`src/rtl/rpi_frame_packer.sv`:
```
// Raspberry Pi 1-bit video capture: synchronises the raw sync/colour pins, windows
// the active picture and packs 8 pixels per byte into SRAM write requests.
module rpi_frame_packer #(
  parameter int   ADDR_W   = 18,
  parameter int   PIX_DIV  = 2,
  parameter int   H_BACK   = 48,
  parameter int   H_ACTIVE = 640,
  parameter int   V_BACK   = 33,
  parameter int   V_ACTIVE = 480,
  parameter logic SYNC_POL = 1'b1
) (
  input  logic              FPGA_clk,
  input  logic              rst,
  input  logic              capture_en,
  input  logic              rpi_h_sync,
  input  logic              rpi_v_sync,
  input  logic              rpi_color,
  output logic              wr_valid,
  input  logic              wr_ready,
  output logic [ADDR_W-1:0] wr_addr,
  output logic [7:0]        wr_data,
  output logic              busy,
  output logic              frame_done,
  output logic              overflow
);
  localparam logic [2:0] S_IDLE   = 3'd0;
  localparam logic [2:0] S_VBP    = 3'd1;
  localparam logic [2:0] S_HWAIT  = 3'd2;
  localparam logic [2:0] S_HBP    = 3'd3;
  localparam logic [2:0] S_ACTIVE = 3'd4;
  localparam logic [2:0] S_DRAIN  = 3'd5;

  localparam int CW = 16;
  localparam logic [CW-1:0] V_BACK_LAST = CW'(V_BACK - 1);
  localparam logic [CW-1:0] H_BACK_LAST = CW'(H_BACK - 1);
  localparam logic [CW-1:0] H_LAST      = CW'(H_ACTIVE - 1);
  localparam logic [CW-1:0] DIV_LAST    = CW'(PIX_DIV - 1);
  localparam logic [CW-1:0] V_LINES     = CW'(V_ACTIVE);
  // Bit order matches pin_vec: {colour, v_sync, h_sync}
  localparam logic [2:0] SYNC_IDLE = {1'b0, ~SYNC_POL, ~SYNC_POL};

  logic [2:0] pin_vec;
  logic [2:0] sync_vec;
  logic [1:0] sync_prev_reg;
  logic       h_edge, v_edge, color_s;

  assign pin_vec = {rpi_color, rpi_v_sync, rpi_h_sync};

  genvar gi;
  generate
    for (gi = 0; gi < 3; gi++) begin : g_sync
      logic meta_reg, stable_reg;
      always_ff @(posedge FPGA_clk) begin
        if (rst) begin
          meta_reg   <= SYNC_IDLE[gi];
          stable_reg <= SYNC_IDLE[gi];
        end else begin
          meta_reg   <= pin_vec[gi];
          stable_reg <= meta_reg;
        end
      end
      assign sync_vec[gi] = stable_reg;
    end
  endgenerate

  always_ff @(posedge FPGA_clk) begin
    if (rst) sync_prev_reg <= SYNC_IDLE[1:0];
    else     sync_prev_reg <= sync_vec[1:0];
  end

  assign h_edge  = (sync_vec[0] == SYNC_POL) && (sync_prev_reg[0] != SYNC_POL);
  assign v_edge  = (sync_vec[1] == SYNC_POL) && (sync_prev_reg[1] != SYNC_POL);
  assign color_s = sync_vec[2];

  logic [2:0]        state_reg;
  logic [CW-1:0]     cnt_reg, div_reg, pix_reg, line_reg;
  logic [7:0]        shift_reg;
  logic [ADDR_W-1:0] next_addr_reg, wr_addr_reg;
  logic [7:0]        wr_data_reg;
  logic              wr_valid_reg, busy_reg, frame_done_reg, overflow_reg;

  logic       in_frame, start_frame, stop_frame, sample, last_pix, byte_done;
  logic [7:0] byte_val;

  always_comb begin
    in_frame    = (state_reg == S_VBP) || (state_reg == S_HWAIT) ||
                  (state_reg == S_HBP) || (state_reg == S_ACTIVE);
    start_frame = v_edge && capture_en && (in_frame || (state_reg == S_IDLE));
    stop_frame  = v_edge && !capture_en && in_frame;
    sample      = (state_reg == S_ACTIVE) && (div_reg == '0);
    last_pix    = (pix_reg == H_LAST);
    byte_val    = shift_reg;
    byte_val[pix_reg[2:0]] = color_s;
    // A byte finishing on the same cycle as a frame abort belongs to the dead frame
    byte_done   = sample && ((pix_reg[2:0] == 3'd7) || last_pix) && !(v_edge && in_frame);
  end

  always_ff @(posedge FPGA_clk) begin
    if (rst) begin
      state_reg      <= S_IDLE;
      cnt_reg        <= '0;
      div_reg        <= '0;
      pix_reg        <= '0;
      line_reg       <= '0;
      shift_reg      <= '0;
      next_addr_reg  <= '0;
      wr_addr_reg    <= '0;
      wr_data_reg    <= '0;
      wr_valid_reg   <= 1'b0;
      busy_reg       <= 1'b0;
      frame_done_reg <= 1'b0;
      overflow_reg   <= 1'b0;
    end else begin
      frame_done_reg <= 1'b0;
      if (wr_valid_reg && wr_ready) wr_valid_reg <= 1'b0;

      if (byte_done) begin
        shift_reg <= '0;
        if (!wr_valid_reg || wr_ready) begin
          wr_valid_reg  <= 1'b1;
          wr_addr_reg   <= next_addr_reg;
          wr_data_reg   <= byte_val;
          next_addr_reg <= next_addr_reg + 1'b1;
        end else begin
          overflow_reg <= 1'b1;
        end
      end else if (sample) begin
        shift_reg <= byte_val;
      end

      if (start_frame) begin
        state_reg     <= S_VBP;
        busy_reg      <= 1'b1;
        overflow_reg  <= 1'b0;
        next_addr_reg <= '0;
        shift_reg     <= '0;
        cnt_reg       <= '0;
        line_reg      <= '0;
      end else if (stop_frame) begin
        state_reg <= S_DRAIN;
      end else begin
        case (state_reg)
          S_VBP: begin
            if (V_BACK == 0) begin
              state_reg <= S_HWAIT;
            end else if (h_edge) begin
              if (cnt_reg == V_BACK_LAST) begin
                state_reg <= (H_BACK == 0) ? S_ACTIVE : S_HBP;
                cnt_reg   <= '0;
                div_reg   <= '0;
                pix_reg   <= '0;
              end else begin
                cnt_reg <= cnt_reg + 1'b1;
              end
            end
          end
          S_HWAIT: begin
            if (h_edge) begin
              state_reg <= (H_BACK == 0) ? S_ACTIVE : S_HBP;
              cnt_reg   <= '0;
              div_reg   <= '0;
              pix_reg   <= '0;
            end
          end
          S_HBP: begin
            if (cnt_reg == H_BACK_LAST) state_reg <= S_ACTIVE;
            else                        cnt_reg   <= cnt_reg + 1'b1;
          end
          S_ACTIVE: begin
            div_reg <= (div_reg == DIV_LAST) ? '0 : div_reg + 1'b1;
            if (sample && last_pix) begin
              line_reg  <= line_reg + 1'b1;
              state_reg <= (line_reg + 1'b1 == V_LINES) ? S_DRAIN : S_HWAIT;
            end else if (sample) begin
              pix_reg <= pix_reg + 1'b1;
            end
          end
          S_DRAIN: begin
            if (!wr_valid_reg) begin
              frame_done_reg <= 1'b1;
              busy_reg       <= 1'b0;
              state_reg      <= S_IDLE;
            end
          end
          default: state_reg <= S_IDLE;
        endcase
      end
    end
  end

  assign wr_valid   = wr_valid_reg;
  assign wr_addr    = wr_addr_reg;
  assign wr_data    = wr_data_reg;
  assign busy       = busy_reg;
  assign frame_done = frame_done_reg;
  assign overflow   = overflow_reg;
endmodule

```
`config.mk`:
```
export PLATFORM = ihp-sg13g2
export DESIGN_NAME = rpi_frame_packer
export DESIGN_NICKNAME = d
export VERILOG_FILES = /design/src/rtl/rpi_frame_packer.sv
export SDC_FILE = /design/constraint.sdc
export NUM_CORES = 1
export LEC_CHECK = 0
export BUFFER_PORTS_ARGS = -buffer_cell sg13g2_buf_4
export CELL_PAD_IN_SITES_DETAIL_PLACEMENT = 1
export CELL_PAD_IN_SITES_GLOBAL_PLACEMENT = 2
export CORE_ASPECT_RATIO = 0.6
export CORE_MARGIN = 18
export CORE_UTILIZATION = 45
export CTS_BUF_LIST = sg13g2_buf_4 sg13g2_buf_8 sg13g2_buf_16
export CTS_CLUSTER_SIZE = 6
export DETAILED_ROUTE_END_ITERATION = 6
export GPL_TIMING_DRIVEN = 1
export HOLD_SLACK_MARGIN = 0.08
export PLACE_DENSITY_LB_ADDON = 0.1
export SLEW_MARGIN = 0
export SYNTH_ARGS = -nofsm -noshare
export SYNTH_HDL_FRONTEND = slang
export SYNTH_SLANG_ARGS = --single-unit
```
`constraint.sdc`:
```
create_clock -name FPGA_clk -period 3.1 [get_ports FPGA_clk]
set_input_delay 0.31 -clock FPGA_clk [delete_from_list [all_inputs] [get_ports FPGA_clk]]
set_output_delay 0.31 -clock FPGA_clk [all_outputs]
set_load 0.01 [all_outputs]
```
After elaboration in Yosys (flattened, before gate mapping)
Index checks and enable logic that the tools add are counted.
{ "classes": {"n_addsub": 5, "n_mul": 0, "n_div": 0, "n_lt_le_gt_ge": 2, "eq_ne": 34, "n_shift": 0, "muxes": 33, "bitwise_logic": 6, "n_reduce_logical": 41} }
{ "op_table": {"columns": ["op", "n"], "rows": [
  ["$mux 16", 9],
  ["$pmux 16 s3", 3],
  ["$add 16x1->16 const B", 4],
  ["$eq 16x6->1 const B", 2],
  ["$mux 3", 8],
  ["$reduce_and 6->1", 4],
  ["$add 18x1->18 const B", 1],
  ["$eq 16x1->1 const B", 1],
  ["$eq 16x10->1 const B", 1],
  ["$eq 16x9->1 const B", 1],
  ["$logic_not 16->1", 1],
  ["$pmux 3 s5", 1],
  ["$ne 2x2->1 const B", 7],
  ["$logic_and 1x1->1", 13],
  ["$ne 4x3->1 const B", 3],
  ["$ne 4x4->1 const B", 3],
  ["$mux 1", 10],
  ["$eq 3x3->1 const B", 3],
  ["$ne 3x2->1 const B", 3],
  ["$ne 3x3->1 const B", 3],
  ["$bwmux 8", 1],
  ["$ne 2x1->1 const B", 4],
  ["$reduce_and 8->1", 1],
  ["$eq 3x2->1 const B", 2],
  ["other kinds (16)", 32]
]} }
{ "word_totals": {"regBits": 131, "latch_bits": 0, "mem_bits_rw": 0, "mem_bits_ro": 0, "in_bits": 7, "output_inout_bits": 30, "word_cells": 143, "mem_count": 0} }

Logic depth before layout (Yosys ltp)
Gate-level depths: netlist of run 1.
{ "depth": {"ltp_word": 8, "ltp_mapped": 11, "mapped_depth_nobuf": 6} }

Worst setup path before layout of run 1
OpenSTA, ideal clock, no wires.
{ "synth_timing": {"path_kind": "register to register", "from": "register cnt_reg[8]", "to": "register pix_reg[5]", "arrival_ns": 1.299, "t_required_ns": 2.978, "path_slack_ns": 1.679, "path_stages_with_launch": 10, "n_path_buf": 3, "cell_sequence": "dfrbpq_1 > nor4_1 > and4_1 > buf_2 > a21oi_1 > buf_2 > or3_1 > buf_2 > nor3_1 > mux2_1"} }
{ "synth_between": {"elab_chain_cells": 3} }
{ "synth_rtl": {"columns": ["item", "line", "text"], "rows": [
  ["start: declaration", "76", "logic [CW-1:0] cnt_reg, div_reg, pix_reg, line_reg;"],
  ["start signal: assignment", "153", "cnt_reg <= cnt_reg + 1'b1;"],
  ["start signal: assignment", "167", "else cnt_reg <= cnt_reg + 1'b1;"],
  ["$eq 16x6->1", "147", "if (cnt_reg == V_BACK_LAST) begin"],
  ["$ne 2x1->1 (no source line)", null, null],
  ["$reduce_and 8->1 (no source line)", null, null],
  ["end signal: assignment", "175", "pix_reg <= pix_reg + 1'b1;"],
  ["end: declaration", "76", null]
]} }
Every way passes these cells.
A chain may end at the register's enable or synchronous reset.

Worst setup path in the final report of run 1
{ "layout_timing": {"from": "register div_reg[12]", "to": "register wr_addr_reg[3], in the netlist wr_addr[3]"} }
{ "layout_between": {"elab_chain_cells": 5} }
{ "layout_rtl": {"columns": ["item", "line", "text"], "rows": [
  ["start: declaration", "76", null],
  ["start signal: assignment", "170", "div_reg <= (div_reg == DIV_LAST) ? '0 : div_reg + 1'b1;"],
  ["$logic_not 16->1", "90", "sample = (state_reg == S_ACTIVE) && (div_reg == '0);"],
  ["$logic_and 1x1->1", "90", null],
  ["$logic_and 1x1->1 (2 in series)", "95", "byte_done = sample && ((pix_reg[2:0] == 3'd7) || last_pix) && !(v_edge && in_frame);"],
  ["$reduce_and 2->1 (no source line)", null, null],
  ["end signal: assignment", "121", "wr_addr_reg <= next_addr_reg;"],
  ["end: declaration", "78", "logic [ADDR_W-1:0] next_addr_reg, wr_addr_reg;"]
]} }
Every way passes these cells.

==> results.sh, run 1 <==
export IMPL_fin_ws_ps=891
export IMPL_status="complete, but fails checks"
export IMPL_power_density_nw_per_um2=323
export IMPL_clkTransAtPathRegs_ps=20
export IMPL_cp_arrival_ps=2440
export IMPL_drive_gt1_share_pct=10.5
export IMPL_reg2reg_slack_ps=890
export IMPL_whs_ps=108
export IMPL_drv_fanout=1
export IMPL_synth_top_cell_area_share_pct=49.2
export IMPL_io_buffers=36
export IMPL_cts_root_buf="buf_8"
export IMPL_violations="fanout limit"
export IMPL_synth_top_flop_cell="dfrbpq_1"
export IMPL_synth_seq_cells=131
export IMPL_cp_required_ps=3330
export IMPL_hold_viol=0
export IMPL_drv_slew=0
export IMPL_critical_path_peak_fanout=8
export IMPL_clkLatencyLatePin_ps=360
export IMPL_antenna_found_initial=0
export IMPL_drc=0
export IMPL_io_pins=37
export IMPL_dpl_worst_slack_ps=867
export IMPL_syn_cell_area_sq_um=13100
export IMPL_yosysWarnings=1
export IMPL_cts_sinks=131
export IMPL_peakVddDrop_v=0.00333
export IMPL_synth_seq_area_share_pct=49.2
export IMPL_cts_buffers=49
export IMPL_setup_viol=0
export IMPL_cts_tree="built"
export IMPL_dieHeight_um=168
export IMPL_routed_via_density=5.89
export IMPL_rsz0062_at_grt="no"
export IMPL_cts_max_level=5
export IMPL_fin_crit_sh_pct=71.3
export IMPL_synthCells=799
export IMPL_cts_setup_buffers=0
export IMPL_hp_class="input pin to flip-flop"
export IMPL_synth_top_area_cell="dfrbpq_1"
export IMPL_first_global_vias=6344
export IMPL_path_class="flip-flop to flip-flop"
export IMPL_finalCoreUtilization_pct=55.8
export IMPL_gp_congestion=0.450
export IMPL_fmax_mhz=453
export IMPL_grt_pass1_wl_mm=41.1
export IMPL_worstMarginPinSlew_ps=467
export IMPL_initial_core_util_pct=46.3
export IMPL_min_period_ps=2210
export IMPL_tap_cells=0
export IMPL_diodes=0
export IMPL_die_w_um=256
export IMPL_vias=5880
export IMPL_max_cap_violations=0
export IMPL_nets=1005
export IMPL_power_mw=5.08
export IMPL_synth_area_top_cells="dfrbpq_1 49%, nor2_1 6.6%, xnor2_1 5.3%"
export IMPL_grt_max_degree=17
export IMPL_maxSlewHeadroom_pct=81.4
export IMPL_area_delta_synth_final_pct=20.5
export IMPL_syn_avg_cell_area_sq_um=16.3
export IMPL_critPathCaptureType="flip-flop"
export IMPL_place_hpwl_mm=19.2
export IMPL_core_area_sq_um=28200
export IMPL_drt_wl_total_mm=25.4
export IMPL_detail_route_wl_per_cell_um=25.4
export IMPL_fin_setup_tns_ps=0
export IMPL_die_area_sq_um=43000
export IMPL_p_leak_nw=764
export IMPL_drtPass1Iterations=4
export IMPL_synth_cell_type_count=36
export IMPL_finClkSkew_ps=8.84
export IMPL_cp_start_kind="flip-flop"
export IMPL_drt_iter0_drc=246
export IMPL_rows=34
export IMPL_antenna_left=0
export IMPL_grt_overflow_total=0
export IMPL_track_usage_pct=7.97
export IMPL_clockBufferDepth=3
## cell type report
type	instances	area, sq um
tie	131	951
multi-input combinational	570	5790
sequential	131	6420
timing repair buffer	79	862
inverter	36	196
clock buffer	49	1500
clock inverter	3	16.3
fill	1868	12500
## what timing repair did
action	CTS	global route
hold buffers	0	3
resized for setup	0	0
hold endpoints to repair	0	3
endpoints found under the setup margin	0	0
## logic make-up after synthesis
kind of cell	count (synthesis)	share of synthesized area [%]
DFF	131	49.2
AOI/OAI and AO/OA	83	6.04
and+or+nand+nor	416	29.8
xor gates and xnor gates	51	5.67
muxes	20	2.78
buffers and inverters	97	6.48
other	1	0.0556
## path summary, 6_finish.rpt
check	startpoint	end	depth (start not counted)
setup / recovery	div_reg[12]$_SDFFE_PP0P_	wr_addr[3]$_SDFFE_PP0P_	8
hold / removal	rst	div_reg[0]$_SDFFE_PP0P_	2
setup reg to reg	div_reg[12]$_SDFFE_PP0P_	wr_addr[3]$_SDFFE_PP0P_	8
hold reg to reg	g_sync[2].meta_reg$_SDFF_PP0_	color_s$_SDFF_PP0_	1
## critical path, cell delays in order (launching register included)
cell	delay (ps)
dfrbpq_1	220
nor4_1	230
and4_1	310
nand4_1	440
nor2_1	270
buf_1	230
buf_1	200
nand2_1	100
a21oi_1	80
## placed cells by master (no fill, tap or decap), drive strengths merged, types with 18 or more instances in the layout
master / instances
nand4: 18
nor3: 51
dfrbpq: 131
o21ai: 24
and2: 28
nor2: 118
buf: 125
a21oi: 50
nand2: 67
mux2: 20
nand3: 25
nor4: 37
tiehi: 131
inv: 39
xnor2: 48
## power breakdown
| part | internal (mW) | switching (mW) |
|---|---|---|
| clock | 1.53 | 0.633 |
| combinational | 0.166 | 0.365 |
| sequential | 2.36 | 0.0287 |
## layer usage
| layer | global-route usage, % | vias up | wire, um |
|---|---|---|---|
| Metal1 | - | 3072 | - |
| Metal2 | 19.5 | 2720 | 13600 |
| Metal3 | 13.1 | 86 | 11400 |
| Metal4 | 0 | 2 | 352 |
| Metal5 | 0 | - | 2 |
## cell usage after synthesis, types with 4 or more instances
cell type / number
dfrbpq_1: 131
nor2_1: 118
xnor2_1: 48
nor3_2: 4
inv_1: 36
nand3b_1: 11
or4_1: 4
nand2_1: 67
a21oi_1: 49
nor4_2: 13
mux2_1: 20
or3_1: 12
and2_1: 27
buf_2: 17
nor3_1: 47
nand4_1: 18
nand2b_1: 10
a21o_1: 4
and4_1: 10
nor4_1: 24
o21ai_1: 24
buf_4: 7
and3_1: 5
nor2b_1: 17
nand3_1: 25
buf_1: 32
## through the flow
step / area [sq um] / cells
floorplan: 14000 / 929
global placement: 14200 / 944
detailed placement: 14200 / 944
CTS: 15700 / 996
global route: 15700 / 999
finish: 15700 / 999
Note: power is estimated with default switching activity, not from simulation.
==> run 2: changes to the inputs <==
- CORE_UTILIZATION: 45 -> 38
- clock period: 3.1 -> 1.9 ns (I/O delays scaled with it)
==> run 2 against run 1 <==
The flow still finishes with violations (fanout limit); critical path type unchanged; worst setup slack got worse by 760 ps; clock skew barely moved; critical endpoint is now div_reg[7]$_SDFFE_PP0P_; design area rose by 1.3%; hold slack improved by 4.0 ps; routed wire length rose by 0.94%; sequential share of layout area fell by 0.54 points; largest cell class unchanged.
==> results.sh, run 2 (synthesis gave the netlist of run 1 again) <==
export IMPL_status="complete, but fails checks"
export IMPL_violations="fanout limit"
export IMPL_io_pins=37
export IMPL_cts_max_level=5
export IMPL_dpl_worst_slack_ps=109
export IMPL_cts_sinks=131
export IMPL_final_area_sq_um=15900
export IMPL_p_leak_nw=1080
export IMPL_diodes=0
export IMPL_hp_class="input pin to flip-flop"
export IMPL_maxSlewHeadroom_pct=84.8
export IMPL_fmax_mhz=564
export IMPL_io_buffers=36
export IMPL_critical_path_peak_fanout=8
export IMPL_fin_setup_tns_ps=0
export IMPL_grt_max_degree=17
export IMPL_clkLatencyLatePin_ps=370
export IMPL_antenna_left=0
export IMPL_cp_top_family="buffers and inverters"
export IMPL_core_area_sq_um=33400
export IMPL_dieHeight_um=180
export IMPL_cts_setup_buffers=0
export IMPL_power_density_nw_per_um2=524
export IMPL_ff_latch_area_sq_um=6420
export IMPL_die_area_sq_um=49400
export IMPL_rsz0062_at_grt="yes"
export IMPL_drt_wl_total_mm=25.6
export IMPL_cp_start_kind="flip-flop"
export IMPL_multi_input_area_sq_um=5790
export IMPL_track_usage_pct=7.14
export IMPL_drt_iter0_drc=163
export IMPL_min_period_ps=1770
export IMPL_grt_pass1_wl_mm=41.8
export IMPL_path_class="flip-flop to flip-flop"
export IMPL_initial_core_util_pct=39.1
export IMPL_cts_root_buf="buf_8"
export IMPL_metal3WireLength_mm=11.7
export IMPL_wl_metal4_um=266
export IMPL_drv_slew=0
export IMPL_cts_tree="built"
export IMPL_wl_metal2_mm=13.7
export IMPL_detail_route_wl_per_cell_um=25.1
export IMPL_crit_path_top_delay_cell="dfrbpq_1"
export IMPL_cts_buffers=49
export IMPL_finalCoreUtilization_pct=47.7
export IMPL_finClkSkew_ps=8.39
export IMPL_cp_slowest_stage_delay_ps=250
export IMPL_drc=0
export IMPL_drv_fanout=1
export IMPL_grt_overflow_total=0
export IMPL_drtPass1Iterations=4
export IMPL_crit_buf_inv=3
export IMPL_crit_top_cell="buf_1"
export IMPL_clkTransAtPathRegs_ps=30
export IMPL_critPathCaptureType="flip-flop"
export IMPL_routed_via_density=5.68
export IMPL_hold_viol=0
export IMPL_place_hpwl_mm=19.8
export IMPL_gp_congestion=0.449
export IMPL_rows=37
export IMPL_die_w_um=275
export IMPL_fin_crit_sh_pct=93.2
export IMPL_peakVddDrop_v=0.00922
export IMPL_cp_required_ps=2150
export IMPL_placed_area_sq_um=14400
export IMPL_fillers=2268
export IMPL_nets=1028
export IMPL_setup_viol=0
export IMPL_crit_chain="buf_1 > xor2_1 > a22oi_1 > or3_1 > buf_1 > buf_1 > nor4_1 > xnor2_1 > nor2_1"
export IMPL_clockBufferDepth=3
export IMPL_worstMarginPinSlew_ps=380
export IMPL_cp_arrival_ps=2020
export IMPL_fin_ws_ps=128
export IMPL_most_common_layout_cells="131 x dfrbpq_1, 131 x tiehi, 118 x nor2_1"
export IMPL_area_delta_synth_final_pct=22.1
export IMPL_drive_gt1_share_pct=10.9
export IMPL_antenna_found_initial=0
export IMPL_first_global_vias=6427
export IMPL_vias=5810
export IMPL_max_cap_violations=0
export IMPL_tap_cells=0
==> run 2: changes by cell type in the layout (fill, tap and decap cells not counted) <==
| cell | before | now |
|---|---|---|
| dlygate4sd3_1 | 3 | 4 |
| a21oi_2 | 1 | 2 |
| a21oi_1 | 49 | 48 |
| buf_2 | 0 | 3 |
| buf_8 | 33 | 34 |
| buf_4 | 36 | 37 |
| buf_1 | 40 | 57 |
==> run 2: final cells by class <==
class / instances / area share, %
Timing Repair Buffer: 102 / 6.69
Clock inverter: 3 / 0.102
Inverter: 36 / 1.23
Tie cell: 131 / 5.96
Sequential cell: 131 / 40.3
Clock buffer: 49 / 9.43
Multi-Input combinational cell: 570 / 36.3
==> run 2: worst min-delay path, delay by kind of cell <==
| kind | cells | cell delay, ps |
|---|---|---|
| buffers and inverters | 2 | 150 |
| and+or+nand+nor | 1 | 60 |
| AOI/OAI and AO/OA | 1 | 40 |
==> run 2: power by group <==
group,internal [mW],switching (mW)
Clock,2.50,1.05
Sequential,3.85,0.0568
Combinational,0.297,0.598
==> run 2: what timing repair did <==
| action | 4_1_cts | 5_1_grt |
|---|---|---|
| endpoints found under the setup margin | 0 | 4 |
| gates resized for setup | 0 | 1 |
| endpoints found under the hold margin | 4 | 0 |
| hold buffers | 4 | 0 |
==> run 2: worst paths after layout <==
kind / from / slack (ps) / endpoint / cells past startpoint
max: state_reg[2]$_SDFFE_PP0P_ / 130 / div_reg[7]$_SDFFE_PP0P_ / 9
min: rst / 110 / pix_reg[1]$_SDFFE_PP0P_ / 4
min reg2reg: g_sync[1].meta_reg$_SDFF_PP0_ / 250 / g_sync[1].stable_reg$_SDFF_PP0_ / 1
max reg2reg: state_reg[2]$_SDFFE_PP0P_ / 130 / div_reg[7]$_SDFFE_PP0P_ / 9
==> run 2: stage by stage <==
stage          power [mW]  hold slack [ps]  cells
6_report             8.35              112   1022
5_1_grt              8.68              120   1022
4_1_cts              8.39              101   1022
3_5_place_dp         4.81              249    966
3_3_place_gp         4.78              250    966
2_1_floorplan        4.62              246    929
==> run 2: per-layer routing <==
| layer | share of wire (%) | track usage, % | up-vias |
|---|---|---|---|
| Metal1 | - | - | 3124 |
| Metal2 | 53 | 17.6 | 2641 |
| Metal3 | 46 | 11.7 | 45 |
| Metal4 | 1.0 | 0.0633 | 0 |
| Metal5 | 0 | 0 | - |
==> run 3: changes to the inputs <==
- ABC_AREA: not set -> 1
- CORE_UTILIZATION: 38 -> 36
==> run 3 against run 2 <==
The run still ends with fanout limit unresolved; design area fell by 2.0%; core utilization fell by 0.20 points; power fell by 1.8%; hold slack improved by 6.2 ps; routed wire length fell by 3.6%; critical path type unchanged; largest power group unchanged.
==> results.sh, run 3 <==
export IMPL_most_common_layout_cells="131 x dfrbpq_1, 131 x tiehi, 107 x nor2_1"
export IMPL_gp_congestion=0.447
export IMPL_reg2reg_to="next_addr_reg[10]$_SDFFE_PP0P_"
export IMPL_power_mw=8.20
export IMPL_power_density_nw_per_um2=525
export IMPL_p_comb_share_pct=9.6
export IMPL_synthSimpleGateAreaFrac_pct=28.1
export IMPL_metal3WireLength_mm=11.5
export IMPL_cts_max_level=5
export IMPL_violations="fanout limit"
export IMPL_synth_mux_area_share_pct=0
export IMPL_first_global_vias=6392
export IMPL_clkLatencyLatePin_ps=370
export IMPL_synth_compound_area_share_pct=10.5
export IMPL_routed_via_density=5.48
export IMPL_antenna_left=0
export IMPL_top_layer="Metal4"
export IMPL_max_cap_violations=0
export IMPL_r2r_cells=14
export IMPL_synth_top_flop_cell="dfrbpq_1"
export IMPL_fillers=2296
export IMPL_die_w_um=272
export IMPL_hold_viol=0
export IMPL_yosys_cell_count_top_type="dfrbpq_1"
export IMPL_dieHeight_um=177
export IMPL_maxSlewHeadroom_pct=90.9
export IMPL_crit_chain="inv_1 > nand4_1 > nor4_2 > buf_2 > nand3_1 > buf_2 > nor3_2 > buf_8 > buf_1 > nand2_2 > nor3_2 > and2_1 > nor2_1 > nor3_1"
export IMPL_finalCoreUtilization_pct=47.5
export IMPL_critPathCaptureType="flip-flop"
export IMPL_cts_buffers=49
export IMPL_crit_buf_inv=5
export IMPL_placed_area_sq_um=13800
export IMPL_place_hpwl_mm=18.7
export IMPL_yosysWarnings=1
export IMPL_holdPathEnd="wr_valid$_SDFF_PP0_"
export IMPL_nets=1088
export IMPL_min_period_ps=1770
export IMPL_synth_seq_area_share_pct=53.4
export IMPL_cp_start_kind="flip-flop"
export IMPL_cts_root_buf="buf_8"
export IMPL_switching_share_pct=19.7
export IMPL_wl_metal2_mm=13.0
export IMPL_hp_class="input pin to flip-flop"
export IMPL_drtPass1Iterations=4
export IMPL_drive_gt1_share_pct=14.3
export IMPL_initial_core_util_pct=36.5
export IMPL_diodes=0
export IMPL_whs_ps=119
export IMPL_synth_area_top_cells="dfrbpq_1 53%, a21oi_1 6.8%, nor2_1 6.6%"
export IMPL_clockBufferDepth=3
export IMPL_grt_overflow_total=0
export IMPL_synth_comb_area_leader="simple AND/OR/NAND/NOR gates"
export IMPL_fin_crit_sh_pct=93.1
export IMPL_rsz0062_at_grt="yes"
export IMPL_p_int_mw=6.59
export IMPL_grt_max_degree=17
export IMPL_drv_slew=0
export IMPL_core_area_sq_um=32900
export IMPL_tap_cells=0
export IMPL_yosys_top_cells_count="131 x dfrbpq_1, 110 x nor2_1, 96 x nand2_1, 91 x inv_1, 90 x a21oi_1"
export IMPL_critical_path_peak_fanout=4
export IMPL_cp_required_ps=2130
export IMPL_crit_path_top_delay_cell="dfrbpq_1"
export IMPL_fin_ws_ps=130
export IMPL_path_class="flip-flop to flip-flop"
export IMPL_reg2reg_slack_ps=130
export IMPL_detail_route_wl_per_cell_um=22.8
export IMPL_synth_top_cell_area_share_pct=53.4
export IMPL_synth_top_area_cell="dfrbpq_1"
export IMPL_drt_iter0_drc=249
export IMPL_drc=0
export IMPL_synth_xor_area_share_pct=0.725
export IMPL_cp_slowest_stage_delay_ps=180
export IMPL_syn_cell_area_sq_um=12000
export IMPL_worstMarginPinSlew_ps=229
export IMPL_dpl_worst_slack_ps=-3.04
export IMPL_synth_cell_type_count=29
export IMPL_vias=5928
export IMPL_grt_pass1_wl_mm=39.4
export IMPL_cp_top_family="simple AND/OR/NAND/NOR gates"
export IMPL_synth_seq_cells=131
export IMPL_min_path_cells=4
export IMPL_cts_tree="built"
export IMPL_cp_arrival_ps=2000
export IMPL_setup_viol=0
export IMPL_cts_sinks=131
export IMPL_p_switching_mw=1.61
export IMPL_rr_startpoint="div_reg[15]$_SDFFE_PP0P_"
export IMPL_min_from="wr_ready"
export IMPL_area_delta_synth_final_pct=30.1
export IMPL_drv_fanout=1
export IMPL_synthCells=803
export IMPL_track_usage_pct=6.90
export IMPL_status="complete, but fails checks"
export IMPL_final_area_sq_um=15600
export IMPL_io_buffers=36
export IMPL_rows=37
export IMPL_fmax_mhz=565
export IMPL_clkTransAtPathRegs_ps=30
export IMPL_die_area_sq_um=48200
export IMPL_power_frac_seq_pct=47.1
export IMPL_antenna_found_initial=0
export IMPL_finClkSkew_ps=6.26
export IMPL_syn_avg_cell_area_sq_um=15.0
export IMPL_p_leak_nw=1060
export IMPL_io_pins=37
export IMPL_wl_metal4_um=302
export IMPL_peakVddDrop_v=0.00618
export IMPL_clkPwrFrac_pct=43.4
export IMPL_drt_wl_total_mm=24.7
==> run 3: cell types whose count changed after synthesis, moves of 20 or more <==
cell	delta
o21ai_1	+20
nand2_1	+29
a21oi_1	+41
nor3_1	+23
inv_1	+55
and2_1	-20
mux2_1	-20
xnor2_1	-42
==> run 3: power by group through the flow <==
stage	clock (mW)	combinational, mW	sequential, mW
after floorplan	0	0.529	3.87
after global placement	0	0.728	3.89
after detailed placement	0	0.742	3.89
after CTS	3.61	0.750	3.86
after global routing	3.75	0.887	3.87
final	3.55	0.784	3.86
==> run 3: worst max path at each step <==
stage / from / slack (ps) / cells past startpoint / end
final: div_reg[15]$_SDFFE_PP0P_ / 130 / 14 / next_addr_reg[10]$_SDFFE_PP0P_
after floorplan: state_reg[1]$_SDFFE_PP0P_ / 350 / 13 / div_reg[8]$_SDFFE_PP0P_
after global routing: div_reg[15]$_SDFFE_PP0P_ / -30 / 14 / next_addr_reg[10]$_SDFFE_PP0P_
after detailed placement: div_reg[13]$_SDFFE_PP0P_ / -3 / 11 / wr_addr[8]$_SDFFE_PP0P_
after CTS: cnt_reg[12]$_SDFFE_PP0P_ / 30 / 14 / div_reg[10]$_SDFFE_PP0P_
after global placement: div_reg[13]$_SDFFE_PP0P_ / 70 / 12 / next_addr_reg[9]$_SDFFE_PP0P_
==> run 3: what timing repair did <==
item                                   in CTS  in global routing
endpoints found under the hold margin       4                  0
hold buffers                                4                  0
gates resized for setup                     3                 27
pin swaps                                   0                 13
setup endpoints to repair                  12                 75
setup buffers                               0                 16
==> run 3: cell type report <==
cell class | count | area (sq um) | share of cell area, %
sequential | 131 | 6420 | 41.1
clock inverter | 3 | 16.3 | 0.105
multi-input combinational | 542 | 4820 | 30.9
tie | 131 | 951 | 6.09
timing repair buffer | 124 | 1310 | 8.41
inverter | 102 | 595 | 3.81
clock buffer | 49 | 1500 | 9.63
==> run 3: tightest hold or removal path: cells and delay by family <==
family          cells  cell delay, ps
buf+inv             2             120
compound gates      1              60
simple gates        1              80
==> run 3: metal layers <==
layer | GRT usage (%) | vias up
Metal1 | - | 3175
Metal2 | 16.2 | 2686
Metal3 | 11.8 | 67
Metal4 | 0.0453 | 0
Metal5 | 0 | -
==> run 3: kinds of logic (layout without fill, tap and decap cells) <==
group	after synthesis	in the layout
simple gates	399	399
xor+xnor	6	6
flops	131	131
buf+inv	129	278
compound gates	137	137
other cells	1	131
==> run 3: metrics by stage <==
step                std cells  setup TNS (ps)
floorplan                 933               0
global placement         1010               0
detailed placement       1010           -4.73
CTS                      1066               0
global route             1082           -87.4
finish                   1082               0
